This run uses the IHP SG13G2 PDK with a modified .lib file. The gates' delay, capacitance and power values were changed, so the results differ from those of the original IHP SG13G2. The other PDK files (.lef, .gds, wire RC) are unchanged.

===== src/rtl/mc_ctrl_fsm.sv =====
// rtl/mc_ctrl_fsm.sv - multi-cycle MIPS control sequencer (FETCH/DECODE/EXEC/MEM/WB)
// Optional cycle/instruction counters are built when MC_CTRL_PERF_CNT_EN is defined.
module mc_ctrl_fsm #(
  parameter int MEM_WAIT_MAX = 15
) (
  input  logic        clk,
  input  logic        reset,
  input  logic        run,
  input  logic [5:0]  opcode,
  input  logic        zero,
  input  logic        mem_ready,
  output logic        ir_write,
  output logic        pc_incr,
  output logic        pc_jump,
  output logic        pc_branch,
  output logic        reg_write,
  output logic        reg_dst,
  output logic        mem_to_reg,
  output logic        alu_src_b,
  output logic [1:0]  alu_op,
  output logic        mem_write,
  output logic        halted,
  output logic [1:0]  err_code
`ifdef MC_CTRL_PERF_CNT_EN
  ,
  output logic [31:0] cyc_cnt,
  output logic [31:0] ins_cnt
`endif
);

  localparam logic [2:0] S_IDLE   = 3'd0;
  localparam logic [2:0] S_FETCH  = 3'd1;
  localparam logic [2:0] S_DECODE = 3'd2;
  localparam logic [2:0] S_EXEC   = 3'd3;
  localparam logic [2:0] S_MEM    = 3'd4;
  localparam logic [2:0] S_WB     = 3'd5;
  localparam logic [2:0] S_HALT   = 3'd6;

  localparam logic [5:0] OP_R    = 6'b000000;
  localparam logic [5:0] OP_LW   = 6'b100011;
  localparam logic [5:0] OP_SW   = 6'b101011;
  localparam logic [5:0] OP_BEQ  = 6'b000100;
  localparam logic [5:0] OP_J    = 6'b000010;
  localparam logic [5:0] OP_ADDI = 6'b001000;

  localparam logic [1:0] ERR_NONE    = 2'b00;
  localparam logic [1:0] ERR_ILLEGAL = 2'b01;
  localparam logic [1:0] ERR_TIMEOUT = 2'b10;

  localparam int WAIT_W = 16;
  localparam logic [WAIT_W-1:0] WAIT_LIMIT = WAIT_W'(MEM_WAIT_MAX);

  logic [2:0]        state_q, state_d;
  logic [5:0]        op_q, op_d;
  logic [WAIT_W-1:0] wait_q, wait_d;
  logic [1:0]        err_q, err_d;
  logic [2:0]        boundary_state;
  logic [WAIT_W-1:0] wait_sat;
  logic              op_legal;

  always_comb begin
    op_legal = (opcode == OP_R) || (opcode == OP_LW) || (opcode == OP_SW) ||
               (opcode == OP_BEQ) || (opcode == OP_J) || (opcode == OP_ADDI);
  end

  // run only matters where one instruction ends and the next would begin
  assign boundary_state = run ? S_FETCH : S_IDLE;
  assign wait_sat       = (&wait_q) ? wait_q : wait_q + WAIT_W'(1);

  always_comb begin
    state_d = state_q;
    op_d    = op_q;
    wait_d  = wait_q;
    err_d   = err_q;
    case (state_q)
      S_IDLE:   if (run) state_d = S_FETCH;
      S_FETCH:  state_d = S_DECODE;
      S_DECODE: begin
        op_d = opcode;
        if (op_legal) begin
          state_d = S_EXEC;
        end else begin
          state_d = S_HALT;
          err_d   = ERR_ILLEGAL;
        end
      end
      S_EXEC: begin
        case (op_q)
          OP_R, OP_ADDI: state_d = S_WB;
          OP_LW, OP_SW:  state_d = S_MEM;
          default:       state_d = boundary_state;
        endcase
      end
      S_MEM: begin
        if (mem_ready) begin
          wait_d  = '0;
          state_d = (op_q == OP_LW) ? S_WB : boundary_state;
        end else begin
          wait_d = wait_sat;
          if ((MEM_WAIT_MAX != 0) && (wait_sat == WAIT_LIMIT)) begin
            state_d = S_HALT;
            err_d   = ERR_TIMEOUT;
          end
        end
      end
      S_WB:     state_d = boundary_state;
      S_HALT:   state_d = S_HALT;
      default:  state_d = S_IDLE;
    endcase
  end

  always_ff @(posedge clk or negedge reset) begin
    if (!reset) begin
      state_q <= S_IDLE;
      op_q    <= '0;
      wait_q  <= '0;
      err_q   <= ERR_NONE;
    end else begin
      state_q <= state_d;
      op_q    <= op_d;
      wait_q  <= wait_d;
      err_q   <= err_d;
    end
  end

  always_comb begin
    ir_write   = 1'b0;
    pc_incr    = 1'b0;
    pc_jump    = 1'b0;
    reg_write  = 1'b0;
    reg_dst    = 1'b0;
    mem_to_reg = 1'b0;
    alu_src_b  = 1'b0;
    alu_op     = 2'b00;
    mem_write  = 1'b0;
    halted     = 1'b0;
    case (state_q)
      S_FETCH: begin
        ir_write = 1'b1;
        pc_incr  = 1'b1;
      end
      S_EXEC: begin
        case (op_q)
          OP_R:                 alu_op = 2'b10;
          OP_LW, OP_SW, OP_ADDI: alu_src_b = 1'b1;
          OP_BEQ:               alu_op = 2'b01;
          OP_J:                 pc_jump = 1'b1;
          default:              alu_op = 2'b00;
        endcase
      end
      S_MEM: begin
        alu_src_b = 1'b1;
        mem_write = (op_q == OP_SW);
      end
      S_WB: begin
        reg_write  = 1'b1;
        reg_dst    = (op_q == OP_R);
        mem_to_reg = (op_q == OP_LW);
      end
      S_HALT:  halted = 1'b1;
      default: halted = 1'b0;
    endcase
  end

  assign pc_branch = (state_q == S_EXEC) && (op_q == OP_BEQ) && zero;
  assign err_code  = err_q;

`ifdef MC_CTRL_PERF_CNT_EN
  logic [31:0] cyc_q, cyc_d, ins_q, ins_d;
  logic        ins_done;

  // An instruction completes when its final state hands over to FETCH/IDLE
  always_comb begin
    ins_done = ((state_q == S_EXEC) && ((op_q == OP_BEQ) || (op_q == OP_J))) ||
               ((state_q == S_MEM) && mem_ready && (op_q == OP_SW)) ||
               (state_q == S_WB);
    cyc_d = cyc_q;
    ins_d = ins_q;
    if ((state_q != S_IDLE) && (state_q != S_HALT)) cyc_d = cyc_q + 32'd1;
    if (ins_done) ins_d = ins_q + 32'd1;
  end

  always_ff @(posedge clk or negedge reset) begin
    if (!reset) begin
      cyc_q <= '0;
      ins_q <= '0;
    end else begin
      cyc_q <= cyc_d;
      ins_q <= ins_d;
    end
  end

  assign cyc_cnt = cyc_q;
  assign ins_cnt = ins_q;
`endif

endmodule


===== config.mk =====
export PLATFORM = ihp-sg13g2
export DESIGN_NAME = mc_ctrl_fsm
export DESIGN_NICKNAME = d
export VERILOG_FILES = /design/src/rtl/mc_ctrl_fsm.sv
export SDC_FILE = /design/constraint.sdc
export NUM_CORES = 1
export LEC_CHECK = 0
export ABC_AREA = 0
export BUFFER_PORTS_ARGS = -buffer_cell sg13g2_buf_2
export CAP_MARGIN = 25
export CORE_MARGIN = 20
export CORE_UTILIZATION = 61
export DETAILED_ROUTE_END_ITERATION = 10
export LIB_FILES = /design/modified/sg13g2_stdcell_typ_1p20V_25C.lib
export PLACE_DENSITY_LB_ADDON = 0.2
export SLEW_MARGIN = 30
export SYNTH_ARGS = -nofsm -noshare
export SYNTH_HDL_FRONTEND = slang
export SYNTH_SLANG_ARGS = --single-unit

===== constraint.sdc =====
create_clock -name clk -period 4.2 [get_ports clk]
set_input_delay 0.84 -clock clk [delete_from_list [all_inputs] [get_ports clk]]
set_output_delay 0.84 -clock clk [all_outputs]
set_load 0.02 [all_outputs]

===== ihp-sg13g2_excerpts/config.mk =====
# Excerpt of ihp-sg13g2/config.mk
# A value set with ?= is a default, which the design's own settings replace.
export DONT_USE_CELLS += \
sg13g2_lgcp_1 \
sg13g2_sighold \
sg13g2_slgcp_1 \
sg13g2_dfrbp_2
export IO_PLACER_V ?= Metal2
export IO_PLACER_H ?= Metal3
export CORE_MARGIN ?= 17.5
export PLACE_DENSITY ?= 0.65
export MIN_ROUTING_LAYER    ?= Metal2
export MAX_ROUTING_LAYER    ?= Metal5

===== ihp-sg13g2_excerpts/tech.lef =====
# Excerpt of ihp-sg13g2/lef/sg13g2_tech.lef
LAYER Metal2
  TYPE ROUTING ;
  DIRECTION VERTICAL ;
  PITCH 0.48 ;
  WIDTH 0.20 ;
END Metal2
LAYER Metal3
  TYPE ROUTING ;
  DIRECTION HORIZONTAL ;
  PITCH 0.42 ;
  WIDTH 0.20 ;
END Metal3
LAYER Metal4
  TYPE ROUTING ;
  DIRECTION VERTICAL ;
  PITCH 0.48 ;
  WIDTH 0.20 ;
END Metal4
LAYER Metal5
  TYPE ROUTING ;
  DIRECTION HORIZONTAL ;
  PITCH 0.42 ;
  WIDTH 0.20 ;
END Metal5
# Excerpt of ihp-sg13g2/lef/sg13g2_stdcell.lef
SITE CoreSite
  CLASS CORE ;
  SIZE 0.48 BY 3.78 ;
END CoreSite

===== ihp-sg13g2_excerpts/setRC.tcl =====
# Excerpt of ihp-sg13g2/setRC.tcl
# Resistance in kohm and capacitance in pF, per um of wire. Final timing uses extracted values instead.
set_layer_rc -layer Metal2 -resistance 2.53519E-03 -capacitance 1.69121E-04
set_layer_rc -layer Metal3 -resistance 1.54329E-03 -capacitance 1.82832E-04
set_layer_rc -layer Metal4 -resistance 6.31424E-04 -capacitance 1.66454E-04
set_layer_rc -layer Metal5 -resistance 6.84051E-04 -capacitance 8.57431E-05
set_wire_rc -signal -resistance 2.07259E-03 -capacitance 1.73072E-04
set_wire_rc -clock -resistance 2.48603E-03 -capacitance 1.44812E-04

===== ihp-sg13g2_excerpts/modified/cells.lib =====
/* modified .lib (not the original values) */
/* An excerpt, not the whole library; the values are the modified ones that the flow read. Cells:
   for some kinds of gate, the type with the most instances after synthesis of the first run. It
   also covers part of the worst setup path after layout of the first run. Some of that path's arcs
   have their delay table, with only the index points near the path's slews and loads. The other
   tables are samples, cut to their first index points. Everything else is left out. */
/* /design/modified/sg13g2_stdcell_typ_1p20V_25C.lib (modified) */
library (sg13g2_stdcell_typ_1p20V_25C) {
  delay_model : table_lookup;
  capacitive_load_unit (1,pf);
  leakage_power_unit : "1pW";
  time_unit : "1ns";
  voltage_unit : "1V";
  nom_voltage : 1.2;
  power_lut_template (POWER_7x7ds1) {
    variable_1 : input_transition_time;
    variable_2 : total_output_net_capacitance;
  }
  lu_table_template (TIMING_DELAY_7x7ds1) {
    variable_1 : input_net_transition;
    variable_2 : total_output_net_capacitance;
  }
  power_lut_template (passive_POWER_7x1ds1) {
    variable_1 : input_transition_time;
  }
  cell (sg13g2_a21oi_1) {
    area : 9.072;
    cell_leakage_power : 224.375;
    pin (Y) {
      direction : "output";
      function : "!((A1*A2)+B1)";
      max_capacitance : 0.3;
      timing () {
        related_pin : "A2";
        timing_sense : negative_unate;
        timing_type : combinational;
        cell_fall (TIMING_DELAY_7x7ds1) {
          index_1 ("0.174, 0.3294, 0.6408");
          index_2 ("0.001, 0.0234");
          values ( \
            "0.12438, 0.282775", \
            "0.160189, 0.35531", \
            "0.208885, 0.468959" \
          );
        }
      }
      internal_power () {
        related_pin : "B1";
        rise_power (POWER_7x7ds1) {
          index_1 ("0.0186, 0.0966");
          index_2 ("0.001, 0.0234, 0.039");
          values ( \
            "0.0020284, 0.00243311, 0.00239577", \
            "0.00197463, 0.00220801, 0.00225145" \
          );
        }
      }
    }
    pin (A1) {
      direction : "input";
      capacitance : 0.00379754;
      rise_capacitance : 0.00376226;
      fall_capacitance : 0.00383282;
    }
    pin (A2) {
      direction : "input";
      capacitance : 0.00384236;
      rise_capacitance : 0.00390073;
      fall_capacitance : 0.00378398;
    }
    pin (B1) {
      direction : "input";
      capacitance : 0.00362665;
      rise_capacitance : 0.00371549;
      fall_capacitance : 0.00353782;
    }
  }
  cell (sg13g2_and2_1) {
    area : 9.072;
    cell_leakage_power : 253.202;
    pin (X) {
      direction : "output";
      function : "(A*B)";
      max_capacitance : 0.3;
      timing () {
        related_pin : "A";
        timing_sense : positive_unate;
        timing_type : combinational;
        cell_rise (TIMING_DELAY_7x7ds1) {
          index_1 ("0.0186, 0.0966, 0.174");
          index_2 ("0.001, 0.0234");
          values ( \
            "0.0901646, 0.183712", \
            "0.133943, 0.228813", \
            "0.162671, 0.258665" \
          );
        }
      }
    }
    pin (A) {
      direction : "input";
      capacitance : 0.00249171;
      rise_capacitance : 0.00249348;
      fall_capacitance : 0.00248993;
    }
    pin (B) {
      direction : "input";
      capacitance : 0.0024854;
      rise_capacitance : 0.00253771;
      fall_capacitance : 0.00243309;
    }
  }
  cell (sg13g2_buf_1) {
    area : 7.2576;
    cell_leakage_power : 150.031;
    pin (X) {
      direction : "output";
      function : "A";
      max_capacitance : 0.3;
    }
    pin (A) {
      direction : "input";
      capacitance : 0.00199178;
      rise_capacitance : 0.0020176;
      fall_capacitance : 0.00196596;
    }
  }
  cell (sg13g2_buf_2) {
    area : 9.072;
    pin (X) {
      direction : "output";
      function : "A";
      max_capacitance : 0.6;
      timing () {
        related_pin : "A";
        timing_sense : positive_unate;
        timing_type : combinational;
        cell_rise (TIMING_DELAY_7x7ds1) {
          index_1 ("0.0186, 0.0966");
          index_2 ("0.001, 0.0468");
          values ( \
            "0.0880272, 0.198137", \
            "0.146808, 0.258615" \
          );
        }
      }
    }
    pin (A) {
      direction : "input";
      capacitance : 0.00230495;
      rise_capacitance : 0.00234344;
      fall_capacitance : 0.00226646;
    }
  }
  cell (sg13g2_dfrbpq_1) {
    area : 48.9888;
    cell_leakage_power : 1460.08;
    pin (Q) {
      direction : "output";
      function : "IQ";
      max_capacitance : 0.3;
      timing () {
        related_pin : "CLK";
        timing_sense : non_unate;
        timing_type : rising_edge;
        cell_fall (TIMING_DELAY_7x7ds1) {
          index_1 ("0.0966, 0.174, 0.3294");
          index_2 ("0.001, 0.0234, 0.039");
          values ( \
            "0.195732, 0.25179, 0.287235", \
            "0.221521, 0.277549, 0.312955", \
            "0.258782, 0.314831, 0.350282" \
          );
        }
      }
    }
    pin (CLK) {
      direction : "input";
      capacitance : 0.00238192;
      rise_capacitance : 0.00255364;
      fall_capacitance : 0.00218159;
      internal_power () {
        rise_power (passive_POWER_7x1ds1) {
          index_1 ("0.0186, 0.0966, 0.174");
          values ( \
            "0.00983165, 0.00948784, 0.00951134" \
          );
        }
      }
    }
    pin (D) {
      direction : "input";
      capacitance : 0.00122087;
      rise_capacitance : 0.0012122;
      fall_capacitance : 0.00122956;
    }
    pin (RESET_B) {
      direction : "input";
      capacitance : 0.00437453;
      rise_capacitance : 0.00438307;
      fall_capacitance : 0.00436741;
    }
    ff (IQ,IQN) {
      clear : "RESET_B'";
      clocked_on : "CLK";
      next_state : "D";
    }
  }
  cell (sg13g2_inv_1) {
    area : 5.4432;
    cell_leakage_power : 93.8748;
    pin (Y) {
      direction : "output";
      function : "!(A)";
      max_capacitance : 0.3;
      timing () {
        related_pin : "A";
        timing_sense : negative_unate;
        timing_type : combinational;
        cell_rise (TIMING_DELAY_7x7ds1) {
          index_1 ("0.0186, 0.0966, 0.174");
          index_2 ("0.001, 0.0234");
          values ( \
            "0.0220042, 0.0908397", \
            "0.0426217, 0.136296", \
            "0.0529215, 0.172302" \
          );
        }
      }
    }
    pin (A) {
      direction : "input";
      capacitance : 0.00361299;
      rise_capacitance : 0.00367819;
      fall_capacitance : 0.00354779;
    }
  }
  cell (sg13g2_mux2_1) {
    area : 18.144;
    cell_leakage_power : 325.167;
    pin (X) {
      direction : "output";
      function : "(!S*A0)+(S*A1)";
      max_capacitance : 0.3;
      timing () {
        related_pin : "A0";
        timing_sense : positive_unate;
        timing_type : combinational;
        cell_rise (TIMING_DELAY_7x7ds1) {
          index_1 ("0.0186, 0.0966, 0.174");
          index_2 ("0.001, 0.0234");
          values ( \
            "0.0715415, 0.135491", \
            "0.103701, 0.167952", \
            "0.125585, 0.190644" \
          );
        }
      }
    }
    pin (A0) {
      direction : "input";
      capacitance : 0.00244688;
      rise_capacitance : 0.00248425;
      fall_capacitance : 0.00240951;
    }
    pin (A1) {
      direction : "input";
      capacitance : 0.00253846;
      rise_capacitance : 0.00257567;
      fall_capacitance : 0.00250124;
    }
    pin (S) {
      direction : "input";
      capacitance : 0.00444427;
      rise_capacitance : 0.004485;
      fall_capacitance : 0.00440355;
    }
  }
  cell (sg13g2_nand2_1) {
    area : 7.2576;
    cell_leakage_power : 162.491;
    pin (Y) {
      direction : "output";
      function : "!(A*B)";
      max_capacitance : 0.3;
      timing () {
        related_pin : "A";
        timing_sense : negative_unate;
        timing_type : combinational;
        cell_rise (TIMING_DELAY_7x7ds1) {
          index_1 ("0.0186, 0.0966");
          index_2 ("0.001, 0.0234");
          values ( \
            "0.0229452, 0.0877289", \
            "0.0441427, 0.130808" \
          );
        }
      }
    }
    pin (A) {
      direction : "input";
      capacitance : 0.00354969;
      rise_capacitance : 0.003601;
      fall_capacitance : 0.00349839;
    }
    pin (B) {
      direction : "input";
      capacitance : 0.00366309;
      rise_capacitance : 0.00380812;
      fall_capacitance : 0.00351805;
    }
  }
  cell (sg13g2_nor2_1) {
    area : 7.2576;
    cell_leakage_power : 188.236;
    pin (Y) {
      direction : "output";
      function : "!(A+B)";
      max_capacitance : 0.3;
      internal_power () {
        related_pin : "B";
        rise_power (POWER_7x7ds1) {
          index_1 ("0.0186, 0.0966, 0.174");
          index_2 ("0.001, 0.0234");
          values ( \
            "0.00272673, 0.00323673", \
            "0.0026249, 0.00292754", \
            "0.002813, 0.00290054" \
          );
        }
      }
    }
    pin (A) {
      direction : "input";
      capacitance : 0.00291905;
      rise_capacitance : 0.00289169;
      fall_capacitance : 0.00294641;
    }
    pin (B) {
      direction : "input";
      capacitance : 0.0028023;
      rise_capacitance : 0.00287306;
      fall_capacitance : 0.00273153;
    }
  }
  cell (sg13g2_nor4_1) {
    area : 10.8864;
    pin (Y) {
      direction : "output";
      function : "!(A+B+C+D)";
      max_capacitance : 0.3;
      timing () {
        related_pin : "A";
        timing_sense : negative_unate;
        timing_type : combinational;
        cell_rise (TIMING_DELAY_7x7ds1) {
          index_1 ("0.0186, 0.0966, 0.174, 0.3294");
          index_2 ("0.001, 0.0234, 0.039");
          values ( \
            "0.123981, 0.409384, 0.605588", \
            "0.151042, 0.43728, 0.63398", \
            "0.169073, 0.457941, 0.65503", \
            "0.193691, 0.494509, 0.692227" \
          );
        }
      }
    }
    pin (A) {
      direction : "input";
      capacitance : 0.00286728;
      rise_capacitance : 0.0028343;
      fall_capacitance : 0.00290025;
    }
    pin (B) {
      direction : "input";
      capacitance : 0.00288288;
      rise_capacitance : 0.00287412;
      fall_capacitance : 0.00289164;
    }
    pin (C) {
      direction : "input";
      capacitance : 0.00285344;
      rise_capacitance : 0.00286672;
      fall_capacitance : 0.00284014;
    }
    pin (D) {
      direction : "input";
      capacitance : 0.00271929;
      rise_capacitance : 0.00280748;
      fall_capacitance : 0.0026311;
    }
  }
  cell (sg13g2_o21ai_1) {
    area : 9.072;
    cell_leakage_power : 184.894;
    pin (Y) {
      direction : "output";
      function : "!((A1+A2)*B1)";
      max_capacitance : 0.3;
      timing () {
        related_pin : "A2";
        timing_sense : negative_unate;
        timing_type : combinational;
        cell_rise (TIMING_DELAY_7x7ds1) {
          index_1 ("0.0186, 0.0966, 0.174");
          index_2 ("0.001, 0.0234");
          values ( \
            "0.0479567, 0.177418", \
            "0.0720759, 0.206633", \
            "0.0890044, 0.235172" \
          );
        }
      }
    }
    pin (A1) {
      direction : "input";
      capacitance : 0.00397843;
      rise_capacitance : 0.00408773;
      fall_capacitance : 0.00386913;
    }
    pin (A2) {
      direction : "input";
      capacitance : 0.00394191;
      rise_capacitance : 0.0041625;
      fall_capacitance : 0.00372132;
    }
    pin (B1) {
      direction : "input";
      capacitance : 0.00378736;
      rise_capacitance : 0.00389355;
      fall_capacitance : 0.00368118;
    }
  }
  cell (sg13g2_or2_1) {
    area : 9.072;
    cell_leakage_power : 313.663;
    pin (X) {
      direction : "output";
      function : "(A+B)";
      max_capacitance : 0.3;
      timing () {
        related_pin : "A";
        timing_sense : positive_unate;
        timing_type : combinational;
        cell_rise (TIMING_DELAY_7x7ds1) {
          index_1 ("0.0186, 0.0966");
          index_2 ("0.001, 0.0234");
          values ( \
            "0.0648217, 0.140692", \
            "0.10756, 0.184032" \
          );
        }
      }
    }
    pin (A) {
      direction : "input";
      capacitance : 0.00291312;
      rise_capacitance : 0.00290197;
      fall_capacitance : 0.00292426;
    }
    pin (B) {
      direction : "input";
      capacitance : 0.0027106;
      rise_capacitance : 0.00277177;
      fall_capacitance : 0.00264942;
    }
  }
  cell (sg13g2_xnor2_1) {
    area : 14.5152;
    cell_leakage_power : 377.848;
    pin (Y) {
      direction : "output";
      function : "!(A^B)";
      max_capacitance : 0.3;
      timing () {
        related_pin : "A";
        timing_sense : non_unate;
        timing_type : combinational;
        cell_rise (TIMING_DELAY_7x7ds1) {
          index_1 ("0.0186, 0.0966");
          index_2 ("0.001, 0.0234, 0.039");
          values ( \
            "0.0772425, 0.264709, 0.392413", \
            "0.116352, 0.310388, 0.438608" \
          );
        }
      }
    }
    pin (A) {
      direction : "input";
      capacitance : 0.00618397;
      rise_capacitance : 0.00622048;
      fall_capacitance : 0.00614746;
    }
    pin (B) {
      direction : "input";
      capacitance : 0.00559714;
      rise_capacitance : 0.00562057;
      fall_capacitance : 0.00557371;
    }
  }
}

The following results are with the modified .lib, not the original.
Yosys cells after proc, flatten, opt, wreduce, memory -nomap -nowiden
Cells that the tools add are included.
{"block": "op_classes", "eq_ne": 22, "n_lt_le_gt_ge": 0, "div": 0, "n_addsub": 1, "mux": 26, "n_reduce_logical": 17, "bitwise": 0, "shifts": 0, "n_mul": 0}
{"operator": "2-to-1 mux 16 bit", "count": 2}
{"operator": "equality test 6 bit (second input constant)", "count": 4}
{"operator": "case mux 3 bit (7 select lines)", "count": 1}
{"operator": "adder 16 x 1 -> 16 bit (second input constant)", "count": 1}
{"operator": "equality test 16 x 4 -> 1 bit (second input constant)", "count": 1}
{"operator": "AND reduction 16 bit", "count": 1}
{"operator": "2-to-1 mux 3 bit", "count": 5}
{"operator": "equality test 6 x 2 -> 1 bit (second input constant)", "count": 2}
{"operator": "equality test 6 x 3 -> 1 bit (second input constant)", "count": 2}
{"operator": "equality test 6 x 4 -> 1 bit (second input constant)", "count": 2}
{"operator": "logical NOT 6 bit", "count": 2}
{"operator": "2-to-1 mux 1 bit", "count": 10}
{"operator": "equality test 3 bit (second input constant)", "count": 3}
{"operator": "2-to-1 mux 2 bit", "count": 4}
{"operator": "!= test 2 bit (second input constant)", "count": 4}
{"operator": "case mux 2 bit (2 select lines)", "count": 2}
{"operator": "equality test 3 x 2 -> 1 bit (second input constant)", "count": 2}
{"operator": "case mux 3 bit (2 select lines)", "count": 1}
{"operator": "logical OR 1 bit", "count": 5}
{"operator": "AND reduction 4 bit", "count": 1}
{"operator": "OR reduction 2 bit", "count": 2}
{"operator": "equality test 3 x 1 -> 1 bit (second input constant)", "count": 1}
{"operator": "logical NOT 3 bit", "count": 1}
{"operator": "!= test 3 bit (second input constant)", "count": 1}
{"operator": "5 further kinds", "count": 6}
{"block": "word_totals", "latch_bits": 0, "memories": 0, "out_inout_bits": 14, "mem_bits_ro": 0, "regBits": 27, "mem_bits_rw": 0, "input_bits": 11}

Longest topological paths before layout
Gate-level depths: netlist of the first run.
{"block": "depth", "word_depth": 8, "depth_mapped": 7}

Worst setup path before layout of the first run
OpenSTA, ideal clock, no wires.
{"block": "synth_path", "kind": "reg-to-output", "start": "register state_q[2]", "end": "output pc_branch", "path_stages_with_launch": 6, "path_slack_ns": 2.002, "arrival_ns": 1.358, "path_cell_list": "dfrbpq_1 -> buf_1 -> nor2b_1 -> nand2_1 -> nor4_1 -> and2_1"}
{"block": "synth_between", "elab_chain_cells": 3}
{"element": "start, declared", "line_no": "53", "text": "logic [2:0] state_q, state_d;"}
{"element": "start signal, assigned", "line_no": "119", "text": "state_q <= state_d;"}
{"element": "equality test 3 x 2 -> 1 bit", "line_no": "165", "text": "assign pc_branch = (state_q == S_EXEC) && (op_q == OP_BEQ) && zero;"}
{"element": "logical AND 1 bit (2 in series)", "line_no": "165"}
{"element": "end, declared", "line_no": "15", "text": "output logic pc_branch,"}
No other way between the ends.

Final worst setup path of the first run
{"block": "layout_path", "start": "register op_q[1]", "end": "output alu_src_b"}
{"block": "layout_between", "elab_chain_cells": 4, "elab_cells_between_ends": 6, "cone_classes": "eq/ne (3); mux (2); reduce/logical (1)"}
{"element": "start, declared", "line_no": "54", "text": "logic [5:0] op_q, op_d;"}
{"element": "start signal, assigned", "line_no": "120", "text": "op_q <= op_d;"}
{"element": "equality test 6 bit / equality test 6 x 4 -> 1 bit (equally long branches)", "line_no": "143", "text": "case (op_q)"}
{"element": "OR reduction 3 bit *", "line_no": "143"}
{"element": "2-to-1 mux 1 bit *", "line_no": "143"}
{"element": "case mux 1 bit (2 select lines) *", "line_no": "137", "text": "case (state_q)"}
{"element": "end, declared", "line_no": "19", "text": "output logic alu_src_b,"}
Every way passes the cells marked *; elsewhere a longest branch is shown, timed or not.

Use of the excerpt's cells after synthesis of the first run
{"cell": "dfrbpq_1", "count": 27, "total_area_um2": 1322.7}
{"cell": "a21oi_1", "count": 19, "total_area_um2": 172.4}
{"cell": "nor2_1", "count": 17, "total_area_um2": 123.4}
{"cell": "o21ai_1", "count": 13, "total_area_um2": 117.9}
{"cell": "nand2_1", "count": 12, "total_area_um2": 87.1}
{"cell": "and2_1", "count": 9, "total_area_um2": 81.6}
{"cell": "nor4_1", "count": 8, "total_area_um2": 87.1}
{"cell": "inv_1", "count": 8, "total_area_um2": 43.5}
{"cell": "mux2_1", "count": 5, "total_area_um2": 90.7}
{"cell": "buf_1", "count": 5, "total_area_um2": 36.3}
{"cell": "or2_1", "count": 3, "total_area_um2": 27.2}
{"cell": "xnor2_1", "count": 1, "total_area_um2": 14.5}
{"cell": "buf_2", "count": 1, "total_area_um2": 9.1}
{"cell": "other types (15)", "count": 51, "total_area_um2": 595.1}
{"cell": "total", "count": 179, "total_area_um2": 2808.7}

Cell delays on the worst setup path of the routed design of the first run
Loads are pin plus wire capacitance. Wire resistance can move a delay away from a plain table lookup.
{"block": "layout_launch", "kind": "reg-to-output", "launch_clock_arrival_ns": 0.3388}
{"cell": "dfrbpq_1", "pins": "CLK -> Q", "edge_in_out": "rise -> fall", "input_wire_delay_ns": 0.0000, "input_transition_ns": 0.1032, "fanout": 2, "load_pF": 0.0077, "arc_delay_ns": 0.2147}
{"cell": "buf_1", "pins": "A -> X", "edge_in_out": "fall -> fall", "input_wire_delay_ns": 0.0001, "input_transition_ns": 0.0334, "fanout": 8, "load_pF": 0.0328, "arc_delay_ns": 0.2122}
{"cell": "nor4_1", "pins": "A -> Y", "edge_in_out": "fall -> rise", "input_wire_delay_ns": 0.0003, "input_transition_ns": 0.1677, "fanout": 2, "load_pF": 0.0107, "arc_delay_ns": 0.2922}
{"cell": "a21oi_1", "pins": "A2 -> Y", "edge_in_out": "rise -> fall", "input_wire_delay_ns": 0.0001, "input_transition_ns": 0.2495, "fanout": 1, "load_pF": 0.0046, "arc_delay_ns": 0.1698}
{"cell": "o21ai_1", "pins": "A2 -> Y", "edge_in_out": "fall -> rise", "input_wire_delay_ns": 0.0000, "input_transition_ns": 0.0996, "fanout": 1, "load_pF": 0.0040, "arc_delay_ns": 0.0908}
{"cell": "buf_2", "pins": "A -> X", "edge_in_out": "rise -> rise", "input_wire_delay_ns": 0.0000, "input_transition_ns": 0.0710, "fanout": 1, "load_pF": 0.0219, "arc_delay_ns": 0.1781}
{"block": "layout_capture", "arrival_ns": 1.4976, "required_time_ns": 3.3600, "path_slack_ns": 1.8624}

The following results are with the modified .lib, not the original.
==> summary.txt, run 1 <==
Floorplan
  – Tap cells: 0
  – Die X: 108 µm
  – Io pins: 25
  – Initial core utilization: 64.6%
  – FP Rows: 17
  – Die area: 11,600 µm²
  – Die Y: 108 µm
  – Core Box Area: 4350 µm²

Clocking
  – CTS Buffer Depth: 2
  – Clock sinks: 27
  – Inserted Clock Buffers: 5
  – PostCTS Resize Cnt: 0
  – Clock Pin Slew Worst Setup and Hold Paths: 0.10 ns
  – Setup Fix Bufs, Post-CTS: 0
  – TritonCTS clock tree: done
  – Cts hold-fix bufs: 0
  – Clock root buffer: buf_2
  – Skew-Pair Late Insertion Delay: 0.35 ns
  – H-tree Lvls: 2

Power and ir drop
  – Lkg Pwr: 183 nW
  – Peak supply drop: 1.86 mV
  – Total power: 0.782 mW
  – Pwr/cell area: 257 nW/µm²

Logic synthesis
  – Post-synthesis mux area share: 3.23%
  – Simple-gate share of the synthesized area: 30.2%
  – #FFs+latches synth: 27
  – Cells after synthesis: 179
  – Post-synthesis compound-gate area fraction: 14.4%
  – Synth warn: 1
  – Synthesized area: 2810 µm²
  – Sequential element share of the synthesized area: 47.1%
  – Top_reg_cell synth: dfrbpq_1
  – Largest family of logic cells by synthesized area: simple AND/OR/NAND/NOR gates
  – Syn_nets: 190
  – Avg Synthesized Cell Area: 15.7 µm²
  – Share of the synthesized area in the top cell type: 47.1%
  – Yosys cell types: 28
  – Top-count cell post-synth: dfrbpq_1
  – Synth area leaders: dfrbpq_1 47%, a21oi_1 6.1%, nor2_1 4.4%, nor3_1 4.2%, o21ai_1 4.2%
  – Most common library cells after synthesis: 27 x dfrbpq_1, 19 x a21oi_1, 17 x nor2_1
  – Xor/xnor share of the synthesized area: 0.517%
  – Synth area leader: dfrbpq_1

Setup path
  – Worst path bufs/invs: 2
  – Crit path capture type: output pin
  – Critical Path Fanout Max: 8
  – Worst reg-to-reg path cell count: 6
  – Cell chain of the critical path: buf_1 -> nor4_1 -> a21oi_1 -> o21ai_1 -> buf_2
  – Crit path arrival time: 1.50 ns
  – Crit path kind: reg2out
  – CP startpoint kind: flip-flop
  – Crit path max-delay family: buffers and inverters
  – Crit-path max cell delay: 0.29 ns
  – Data required time of the critical path: 3.36 ns
  – Crit path from: op_q[1]$_DFFE_PN0P_
  – Cell depth of the worst setup path: 5
  – CP max stage cell: nor4_1
  – Worst R2R Start: state_q[2]$_DFFE_PN0P_
  – Register-to-register setup slack: 2.44 ns

Finish
  – Antenna Cells: 0
  – Layout Nets: 219
  – Area of the multi-input gates: 1360 µm²
  – Fraction of layout cells with a size suffix above 1: 16.9%
  – Area growth syn-to-layout: 8.27%
  – Final Util: 69.9%
  – Design Area, Final: 3040 µm²
  – Seq. cell area: 1320 µm²
  – Filler cell count in the final layout: 206

Placement
  – Dpl cell area: 2990 µm²
  – Final HPWL DP: 3.94 mm
  – Number of port buffers: 24
  – Placer Congestion: 0.543

Job
  – # Max-Cap Violations: 0

Global route
  – Grt Metal4 use: 0%
  – Largest net degree at the start of global routing: 9
  – GRT Max-Usage Layer: Metal2
  – Gr ovfl total: 0
  – Initial antenna violation count: 0
  – Total GRT Usage: 6.49%
  – Vias in the first global route: 1,421
  – Metal3 Track Usage GR: 10.2%
  – First-pass GRT wire length: 8.21 mm
  – Metal2 Use GR: 16.5%

Min path
  – Hold Crit Start: op_q[1]$_DFFE_PN0P_
  – Hold Path Class: reg2reg
  – WHS Path Cells: 1

Route
  – Routed vias: 1,414
  – Vias per inst: 6.83
  – DR DRC count: 0
  – WL/cell: 24.4 µm
  – Post-DRT Antenna Nets: 0
  – First-pass DRT Iterations: 4
  – Routed WL: 5.06 mm
  – Starting DRT DRC Count: 104

STA
  – FMAX: 0.428 GHz
  – Pins over their fanout limit: 0
  – Worst relative slew slack: 84.9%
  – RSZ-0062 raised after global routing: no
  – Min cycle time layout: 2.34 ns
  – Final setup TNS: 0 ns
  – Pins Over Slew Limit: 0
  – Worst-Margin Slew: 0.379 ns
  – Fin Clk Skew: 0.0101 ns
  – Fin crit share: 55.7%
  – Hold Vio Cnt, Final: 0
  – # setup viols final: 0

Run status
  – Outcome: complete, no violations
==> kinds of logic (layout without fill, tap and decap cells) <==
logic type,Yosys count,after routing
AO/OA/AOI/OAI,40,40
XOR/XNOR,1,1
buffers and inverters,16,44
flip-flops,27,27
multiplexers,5,5
AND/OR/NAND/NOR,90,90
==> where the power goes <==
part / internal [mW] / switching, mW / total, mW
Clock: 0.0415 / 0.0471 / 0.0888
Sequential: 0.387 / 0.0491 / 0.436
Combinational: 0.117 / 0.139 / 0.257
Total: 0.546 / 0.236 / 0.782
==> placed cells by master, fill, tap and decap left out, types with 2 or more instances in the layout <==
master,instances
inv_1,8
nor4_1,8
nand2_1,12
a21oi_1,19
mux2_1,5
nor2b_2,2
buf_2,30
nor3_1,13
and4_1,4
nand3_1,3
nor2_1,17
dfrbpq_1,27
or2_1,3
buf_1,6
and2_1,9
o21ai_1,13
nor2b_1,9
or4_1,2
a221oi_1,7
nand4_1,4
==> registers in the layout, summed over array words and instances (netlist names) <==
name / cells
wait_q: 16
op_q: 6
err_code: 2
state_q: 3
==> layout make-up <==
cell class	instances	share of cell area, %
Inverter	8	1.43
Sequential cell	27	43.5
Clock buffer	6	1.79
Multi-Input combinational cell	136	44.7
Timing Repair Buffer	30	8.59
==> path summary, 6_finish.rpt <==
path                                                to
worst max register to register  wait_q[12]$_DFFE_PN0P_
worst min-delay path               op_q[1]$_DFFE_PN0P_
max in group asynchronous        wait_q[3]$_DFFE_PN0P_
worst min register to register     op_q[1]$_DFFE_PN0P_
worst max-delay path                         alu_src_b
min in group asynchronous          op_q[4]$_DFFE_PN0P_
==> layer usage <==
metal,wire length [µm],vias to the layer above
Metal4,213,0
Metal1,-,725
Metal3,2300,42
Metal5,0,-
Metal2,2540,647
==> through the flow <==
stage               hold slack, ns  worst slack (ns)  std cells
global route                 0.349              1.69        207
global placement             0.308              2.17        201
floorplan                    0.305              2.00        179
detailed placement           0.312              2.17        201
CTS                          0.341              1.87        207
finish                       0.335              1.86        207
No activity file was read; power rests on OpenSTA's default activity.
==> run 2, diff against run 1 <==
ABC_AREA = 1   (was 0)
CORE_UTILIZATION = 57   (was 61)
clock period = 2.3 ns   (was 4.2 ns; I/O delays follow)
The following results are with the modified .lib, not the original.
==> summary.txt, run 2 <==
Clocking
  – CTS Buffer Depth: 2 (unchanged)
  – Setup Fix Bufs, Post-CTS: 0 (unchanged)
  – PostCTS Resize Cnt: 0 (unchanged)
  – Inserted Clock Buffers: 5 (unchanged)
  – TritonCTS clock tree: done
  – Clock root buffer: buf_4
  – Cts hold-fix bufs: 0 (unchanged)
  – Clock sinks: 27 (unchanged)
  – Clock Pin Slew Worst Setup and Hold Paths: 0.07 ns (-0.03 ns)
  – H-tree Lvls: 2 (unchanged)
  – Skew-Pair Late Insertion Delay: 0.32 ns (-0.03 ns)

Logic synthesis
  – Most common library cells after synthesis: 81 x nand2_1, 34 x inv_1, 27 x dfrbpq_1
  – Synth area leader: dfrbpq_1
  – Synthesized area: 2980 µm² (+6.1%)
  – Share of the synthesized area in the top cell type: 44.4% (-2.7 points)
  – Synth area leaders: dfrbpq_1 44%, nand2_1 20%, inv_1 6.2%, o21ai_1 4.6%, nor3_1 4.0%
  – Syn_nets: 243 (+28%)
  – #FFs+latches synth: 27 (unchanged)
  – Synth warn: 1 (unchanged)
  – Sequential element share of the synthesized area: 44.4% (-2.7 points)
  – Yosys cell types: 22 (-21%)
  – Avg Synthesized Cell Area: 12.8 µm² (-18%)
  – Cells after synthesis: 232 (+30%)
  – Top_reg_cell synth: dfrbpq_1
  – Top-count cell post-synth: nand2_1

Global route
  – Vias in the first global route: 1,468 (+3.3%)
  – Metal2 Use GR: 15.9% (-0.62 points)
  – Total GRT Usage: 5.85% (-0.64 points)
  – Metal3 Track Usage GR: 8.48% (-1.7 points)
  – Gr ovfl total: 0 (unchanged)
  – GRT Max-Usage Layer: Metal2
  – Grt Metal4 use: 0% (unchanged)
  – Initial antenna violation count: 0 (unchanged)
  – Largest net degree at the start of global routing: 9 (unchanged)
  – First-pass GRT wire length: 8.28 mm (+0.88%)

Setup path
  – Crit path kind: reg2out
  – Crit path capture type: output pin
  – CP startpoint kind: flip-flop
  – Crit path from: state_q[1]$_DFFE_PN0P_
  – Crit path arrival time: 1.68 ns (+0.18 ns)
  – Data required time of the critical path: 1.84 ns (-1.52 ns)
  – Critical Path Fanout Max: 4 (-4)
  – Worst reg-to-reg path cell count: 11 (+5)
  – Worst R2R Start: wait_q[0]$_DFFE_PN0P_

Finish
  – Biggest regs: wait_q: 16 flops, op_q: 6 flops, state_q: 3 flops
  – Commonest cells after routing, fill and taps aside: 81 x nand2_1, 34 x inv_1, 27 x dfrbpq_1
  – Top reg by flops: wait_q
  – Antenna Cells: 0 (unchanged)
  – Final std cells w/o fill: 269 (+30%)
  – Flip-flop count of the largest register after layout: 16 (unchanged)
  – Layout Nets: 281 (+28%)
  – Most common cell after layout, fill and taps aside: nand2_1
  – Final Util: 67.8% (-2.1 points)
  – Fraction of layout cells with a size suffix above 1: 12.6% (-4.3 points)
  – Area growth syn-to-layout: 11.4%

Route
  – Routed vias: 1,518 (+7.4%)
  – Routed WL: 4.96 mm (-2.0%)
  – Starting DRT DRC Count: 78 (-25%)
  – Post-DRT Antenna Nets: 0 (unchanged)
  – First-pass DRT Iterations: 4 (unchanged)
  – Vias per inst: 5.64 (-17%)
  – DR DRC count: 0 (unchanged)
  – WL/cell: 18.4 µm (-25%)

Power and ir drop
  – Lkg Pwr: 209 nW (+14%)
  – Peak supply drop: 6.53 mV (+250%)
  – Pwr/cell area: 555 nW/µm² (+120%)

STA
  – Final setup TNS: 0 ns (unchanged)
  – Min cycle time layout: 2.14 ns
  – Hold Vio Cnt, Final: 0 (unchanged)
  – WHS: 0.317 ns (-0.0178 ns)
  – Worst Slack Setup Final: 0.164 ns (-1.70 ns)
  – Pins Over Slew Limit: 0 (unchanged)
  – Pins over their fanout limit: 0 (unchanged)
  – Fin Clk Skew: 0.00477 ns (-0.00533 ns)
  – Worst relative slew slack: 87.2% (+2.3 points)
  – RSZ-0062 raised after global routing: no
  – Worst-Margin Slew: 0.321 ns (-0.0573 ns)
  – # setup viols final: 0 (unchanged)
  – FMAX: 0.468 GHz
  – Fin crit share: 92.9%

Floorplan
  – Die area: 12,600 µm² (+8.4%)
  – Die X: 112 µm (+4.1%)
  – Initial core utilization: 60.8% (-3.8 points)
  – Tap cells: 0 (unchanged)
  – Die Y: 112 µm (+4.1%)
  – Core Box Area: 4900 µm² (+13%)
  – FP Rows: 18 (+1)
  – Io pins: 25 (unchanged)

Min path
  – Hold Path Class: reg2reg
  – Hold Crit Start: wait_q[12]$_DFFE_PN0P_
  – WHS Path Cells: 2 (+1)

Run status
  – Outcome: complete, no violations

Placement
  – Final HPWL DP: 4.11 mm (+4.3%)
  – Placed cell count: 263 (+31%)
  – Placer Congestion: 0.544 (+0.28%)
  – Number of port buffers: 24 (unchanged)
  – Pre-CTS WS: 0.321 ns (-1.85 ns)

Job
  – # Max-Cap Violations: 0 (unchanged)
## run 2: final timing paths
kind | end | slack (ns)
worst max-delay path | alu_src_b | 0.16
worst min-delay path | wait_q[12]$_DFFE_PN0P_ | 0.32
worst max register to register | wait_q[3]$_DFFE_PN0P_ | 0.27
worst min register to register | wait_q[12]$_DFFE_PN0P_ | 0.32
max in group asynchronous | wait_q[9]$_DFFE_PN0P_ | 1.48
min in group asynchronous | op_q[5]$_DFFE_PN0P_ | 0.42
## run 2: kinds of logic after synthesis
| logic type | share of synthesized area, % |
|---|---|
| AO/OA/AOI/OAI | 6.70 |
| XOR/XNOR | 3.41 |
| buffers and inverters | 7.98 |
| flip-flops | 44.4 |
| multiplexers | 0.609 |
| AND/OR/NAND/NOR | 36.9 |
## run 2: critical path: stages, from the launching register on
cell      delay [ns]
dfrbpq_1        0.23
inv_1           0.07
nor3_1          0.28
inv_1           0.12
nor3_1          0.17
a22oi_1         0.18
o21ai_1         0.11
buf_2           0.19
## run 2: final cells by class
type	instances	area [µm²]
Sequential cell	27	1320
Multi-Input combinational cell	165	1420
Fill cell	260	1580
Clock buffer	6	81.6
Inverter	34	185
Timing Repair Buffer	37	312
## run 2: where the power goes
part           internal [mW]  total [mW]  switching [mW]
clock                  0.130       0.217          0.0866
combinational          0.325       0.669           0.344
sequential             0.833       0.956           0.123
## run 2: metal layers
metal   share of wire (%)  wire [µm]
Metal5                  0          0
Metal4                2.5        126
Metal2                 56       2780
Metal3                 41       2060
## run 2: metrics by stage
| stage | instance area [µm²] | power (mW) |
|---|---|---|
| finish | 3320 | 1.84 |
| global route | 3320 | 1.96 |
| detailed placement | 3240 | 1.64 |
| CTS | 3320 | 1.85 |
| floorplan | 2980 | 1.47 |
| global placement | 3240 | 1.63 |
==> run 3, diff against run 2 <==
CORE_UTILIZATION = 50   (was 57)
clock period = 2.4 ns   (was 2.3 ns; I/O delays follow)
The following results are with the modified .lib, not the original.
==> summary.txt, run 3 (same netlist as run 2, synthesis figures left out) <==
Run status
  – Outcome: complete, no violations

Setup path
  – Data required time of the critical path: 1.92 ns (+0.08 ns)
  – Critical Path Fanout Max: 4 (unchanged)
  – Worst R2R Start: wait_q[0]$_DFFE_PN0P_
  – R2r endpoint: wait_q[1]$_DFFE_PN0P_
  – Crit path kind: reg2out
  – Register-to-register setup slack: 0.31 ns (+0.04 ns)
  – Worst reg-to-reg path cell count: 11 (unchanged)
  – Critical path endpoint: alu_src_b
  – Crit path from: state_q[1]$_DFFE_PN0P_
  – Crit path arrival time: 1.68 ns (about the same)
  – CP startpoint kind: flip-flop
  – Crit path capture type: output pin

STA
  – Fin Clk Skew: 0.00579 ns (+0.00102 ns)
  – Pins over their fanout limit: 0 (unchanged)
  – # setup viols final: 0 (unchanged)
  – Pins Over Slew Limit: 0 (unchanged)
  – Min cycle time layout: 2.16 ns
  – Hold Vio Cnt, Final: 0 (unchanged)
  – Worst relative slew slack: 86.5% (-0.70 points)
  – Final setup TNS: 0 ns (unchanged)
  – Worst-Margin Slew: 0.339 ns (+0.0176 ns)
  – Fin crit share: 90.1%
  – RSZ-0062 raised after global routing: no
  – FMAX: 0.463 GHz

Clocking
  – H-tree Lvls: 2 (unchanged)
  – Clock root buffer: buf_4
  – Clock Pin Slew Worst Setup and Hold Paths: 0.07 ns (about the same)
  – CTS Buffer Depth: 2 (unchanged)
  – Clock sinks: 27 (unchanged)
  – Inserted Clock Buffers: 5 (unchanged)
  – Setup Fix Bufs, Post-CTS: 0 (unchanged)
  – Cts hold-fix bufs: 0 (unchanged)
  – PostCTS Resize Cnt: 0 (unchanged)
  – Skew-Pair Late Insertion Delay: 0.32 ns (about the same)
  – TritonCTS clock tree: done

Floorplan
  – Die Y: 117 µm (+4.4%)
  – FP Rows: 19 (+1)
  – Core Box Area: 5520 µm² (+13%)
  – Tap cells: 0 (unchanged)
  – Io pins: 25 (unchanged)
  – Initial core utilization: 54.0% (-6.8 points)
  – Die area: 13,700 µm² (+8.9%)
  – Die X: 117 µm (+4.4%)

Route
  – Metal3 wire len: 2.40 mm (+16%)
  – First-pass DRT Iterations: 4 (unchanged)
  – WL Metal2: 2.83 mm (+2.0%)
  – Post-DRT Antenna Nets: 0 (unchanged)
  – WL/cell: 19.6 µm (+6.4%)
  – Routed vias: 1,520 (+0.13%)
  – Starting DRT DRC Count: 58 (-26%)
  – Routed WL: 5.26 mm (+6.0%)
  – DR DRC count: 0 (unchanged)
  – Metal4 wire length: 30 µm (-76%)
  – Vias per inst: 5.67 (+0.51%)
  – Max layer used: Metal4

Finish
  – Fraction of layout cells with a size suffix above 1: 12.7% (+0.047 points)
  – Antenna Cells: 0 (unchanged)
  – Area growth syn-to-layout: 11.2%
  – Layout Nets: 280 (-0.36%)
  – Flip-flop count of the largest register after layout: 16 (unchanged)
  – Most common cell after layout, fill and taps aside: nand2_1
  – Commonest cells after routing, fill and taps aside: 81 x nand2_1, 34 x inv_1, 27 x dfrbpq_1
  – Top reg by flops: wait_q
  – Biggest regs: wait_q: 16 flops, op_q: 6 flops, state_q: 3 flops

Power and ir drop
  – Total power: 1.78 mW (-3.4%)
  – Peak supply drop: 6.27 mV (-3.9%)
  – Pwr/cell area: 537 nW/µm² (-3.1%)
  – Lkg Pwr: 271 nW (+30%)

Placement
  – Final HPWL DP: 4.14 mm (+0.61%)
  – Number of port buffers: 24 (unchanged)
  – Placer Congestion: 0.541 (-0.64%)

Min path
  – Hold Crit Start: wait_q[8]$_DFFE_PN0P_
  – Hold Path Class: reg2reg

Global route
  – Total GRT Usage: 5.58% (-0.27 points)
  – Initial antenna violation count: 0 (unchanged)
  – First-pass GRT wire length: 8.63 mm (+4.2%)
  – Gr ovfl total: 0 (unchanged)
  – Largest net degree at the start of global routing: 9 (unchanged)
  – Vias in the first global route: 1,490 (+1.5%)

Job
  – # Max-Cap Violations: 0 (unchanged)
run 3: cell count changes in the layout (fill, tap and decap cells not counted), sizes merged:
| cell | delta |
|---|---|
| buf | -1 |
run 3: final cells by class:
| type | count | area (µm²) |
|---|---|---|
| timing repair buffer | 36 | 305 |
| clock buffer | 6 | 81.6 |
| fill | 318 | 2200 |
| sequential | 27 | 1320 |
| multi-input combinational | 165 | 1420 |
| inverter | 34 | 185 |
run 3: per-layer routing:
metal   track usage, %  vias to the layer above
Metal5               0                        -
Metal4               0                        0
Metal3            9.06                       12
Metal2            13.8                      686
Metal1               -                      822
run 3: worst max-delay path, cell delays in order (launching register included):
cell      delay, ns
dfrbpq_1       0.24
inv_1          0.07
nor3_1         0.30
inv_1          0.11
nor3_1         0.12
a22oi_1        0.18
o21ai_1        0.13
buf_2          0.20
run 3: worst min path at each step:
stage                                        end  slack (ns)  cells after the start
final                      wait_q[8]$_DFFE_PN0P_        0.32                      2
after floorplan           wait_q[12]$_DFFE_PN0P_        0.28                      2
after detailed placement   wait_q[3]$_DFFE_PN0P_        0.30                      2
after global placement     wait_q[3]$_DFFE_PN0P_        0.29                      2
after global routing         op_q[4]$_DFFE_PN0P_        0.34                      3
after CTS                  wait_q[3]$_DFFE_PN0P_        0.32                      2
run 3: stage by stage:
step / std cells / util [%] / hold slack (ns) / instance area (µm²) / setup WS (ns)
floorplan: 232 / - / 0.284 / 2980 / 0.540
global placement: 262 / 58.6 / 0.294 / 3230 / 0.474
detailed placement: 262 / 58.6 / 0.298 / 3230 / 0.360
CTS: 268 / 60.1 / 0.320 / 3310 / 0.230
global route: 268 / 60.1 / 0.335 / 3310 / 0.0479
finish: 268 / 60.1 / 0.316 / 3310 / 0.238
run 3: where the power goes:
part | internal (mW) | total, mW | switching (mW)
clock network | 0.125 | 0.211 | 0.0862
registers | 0.798 | 0.922 | 0.124
logic | 0.311 | 0.647 | 0.335
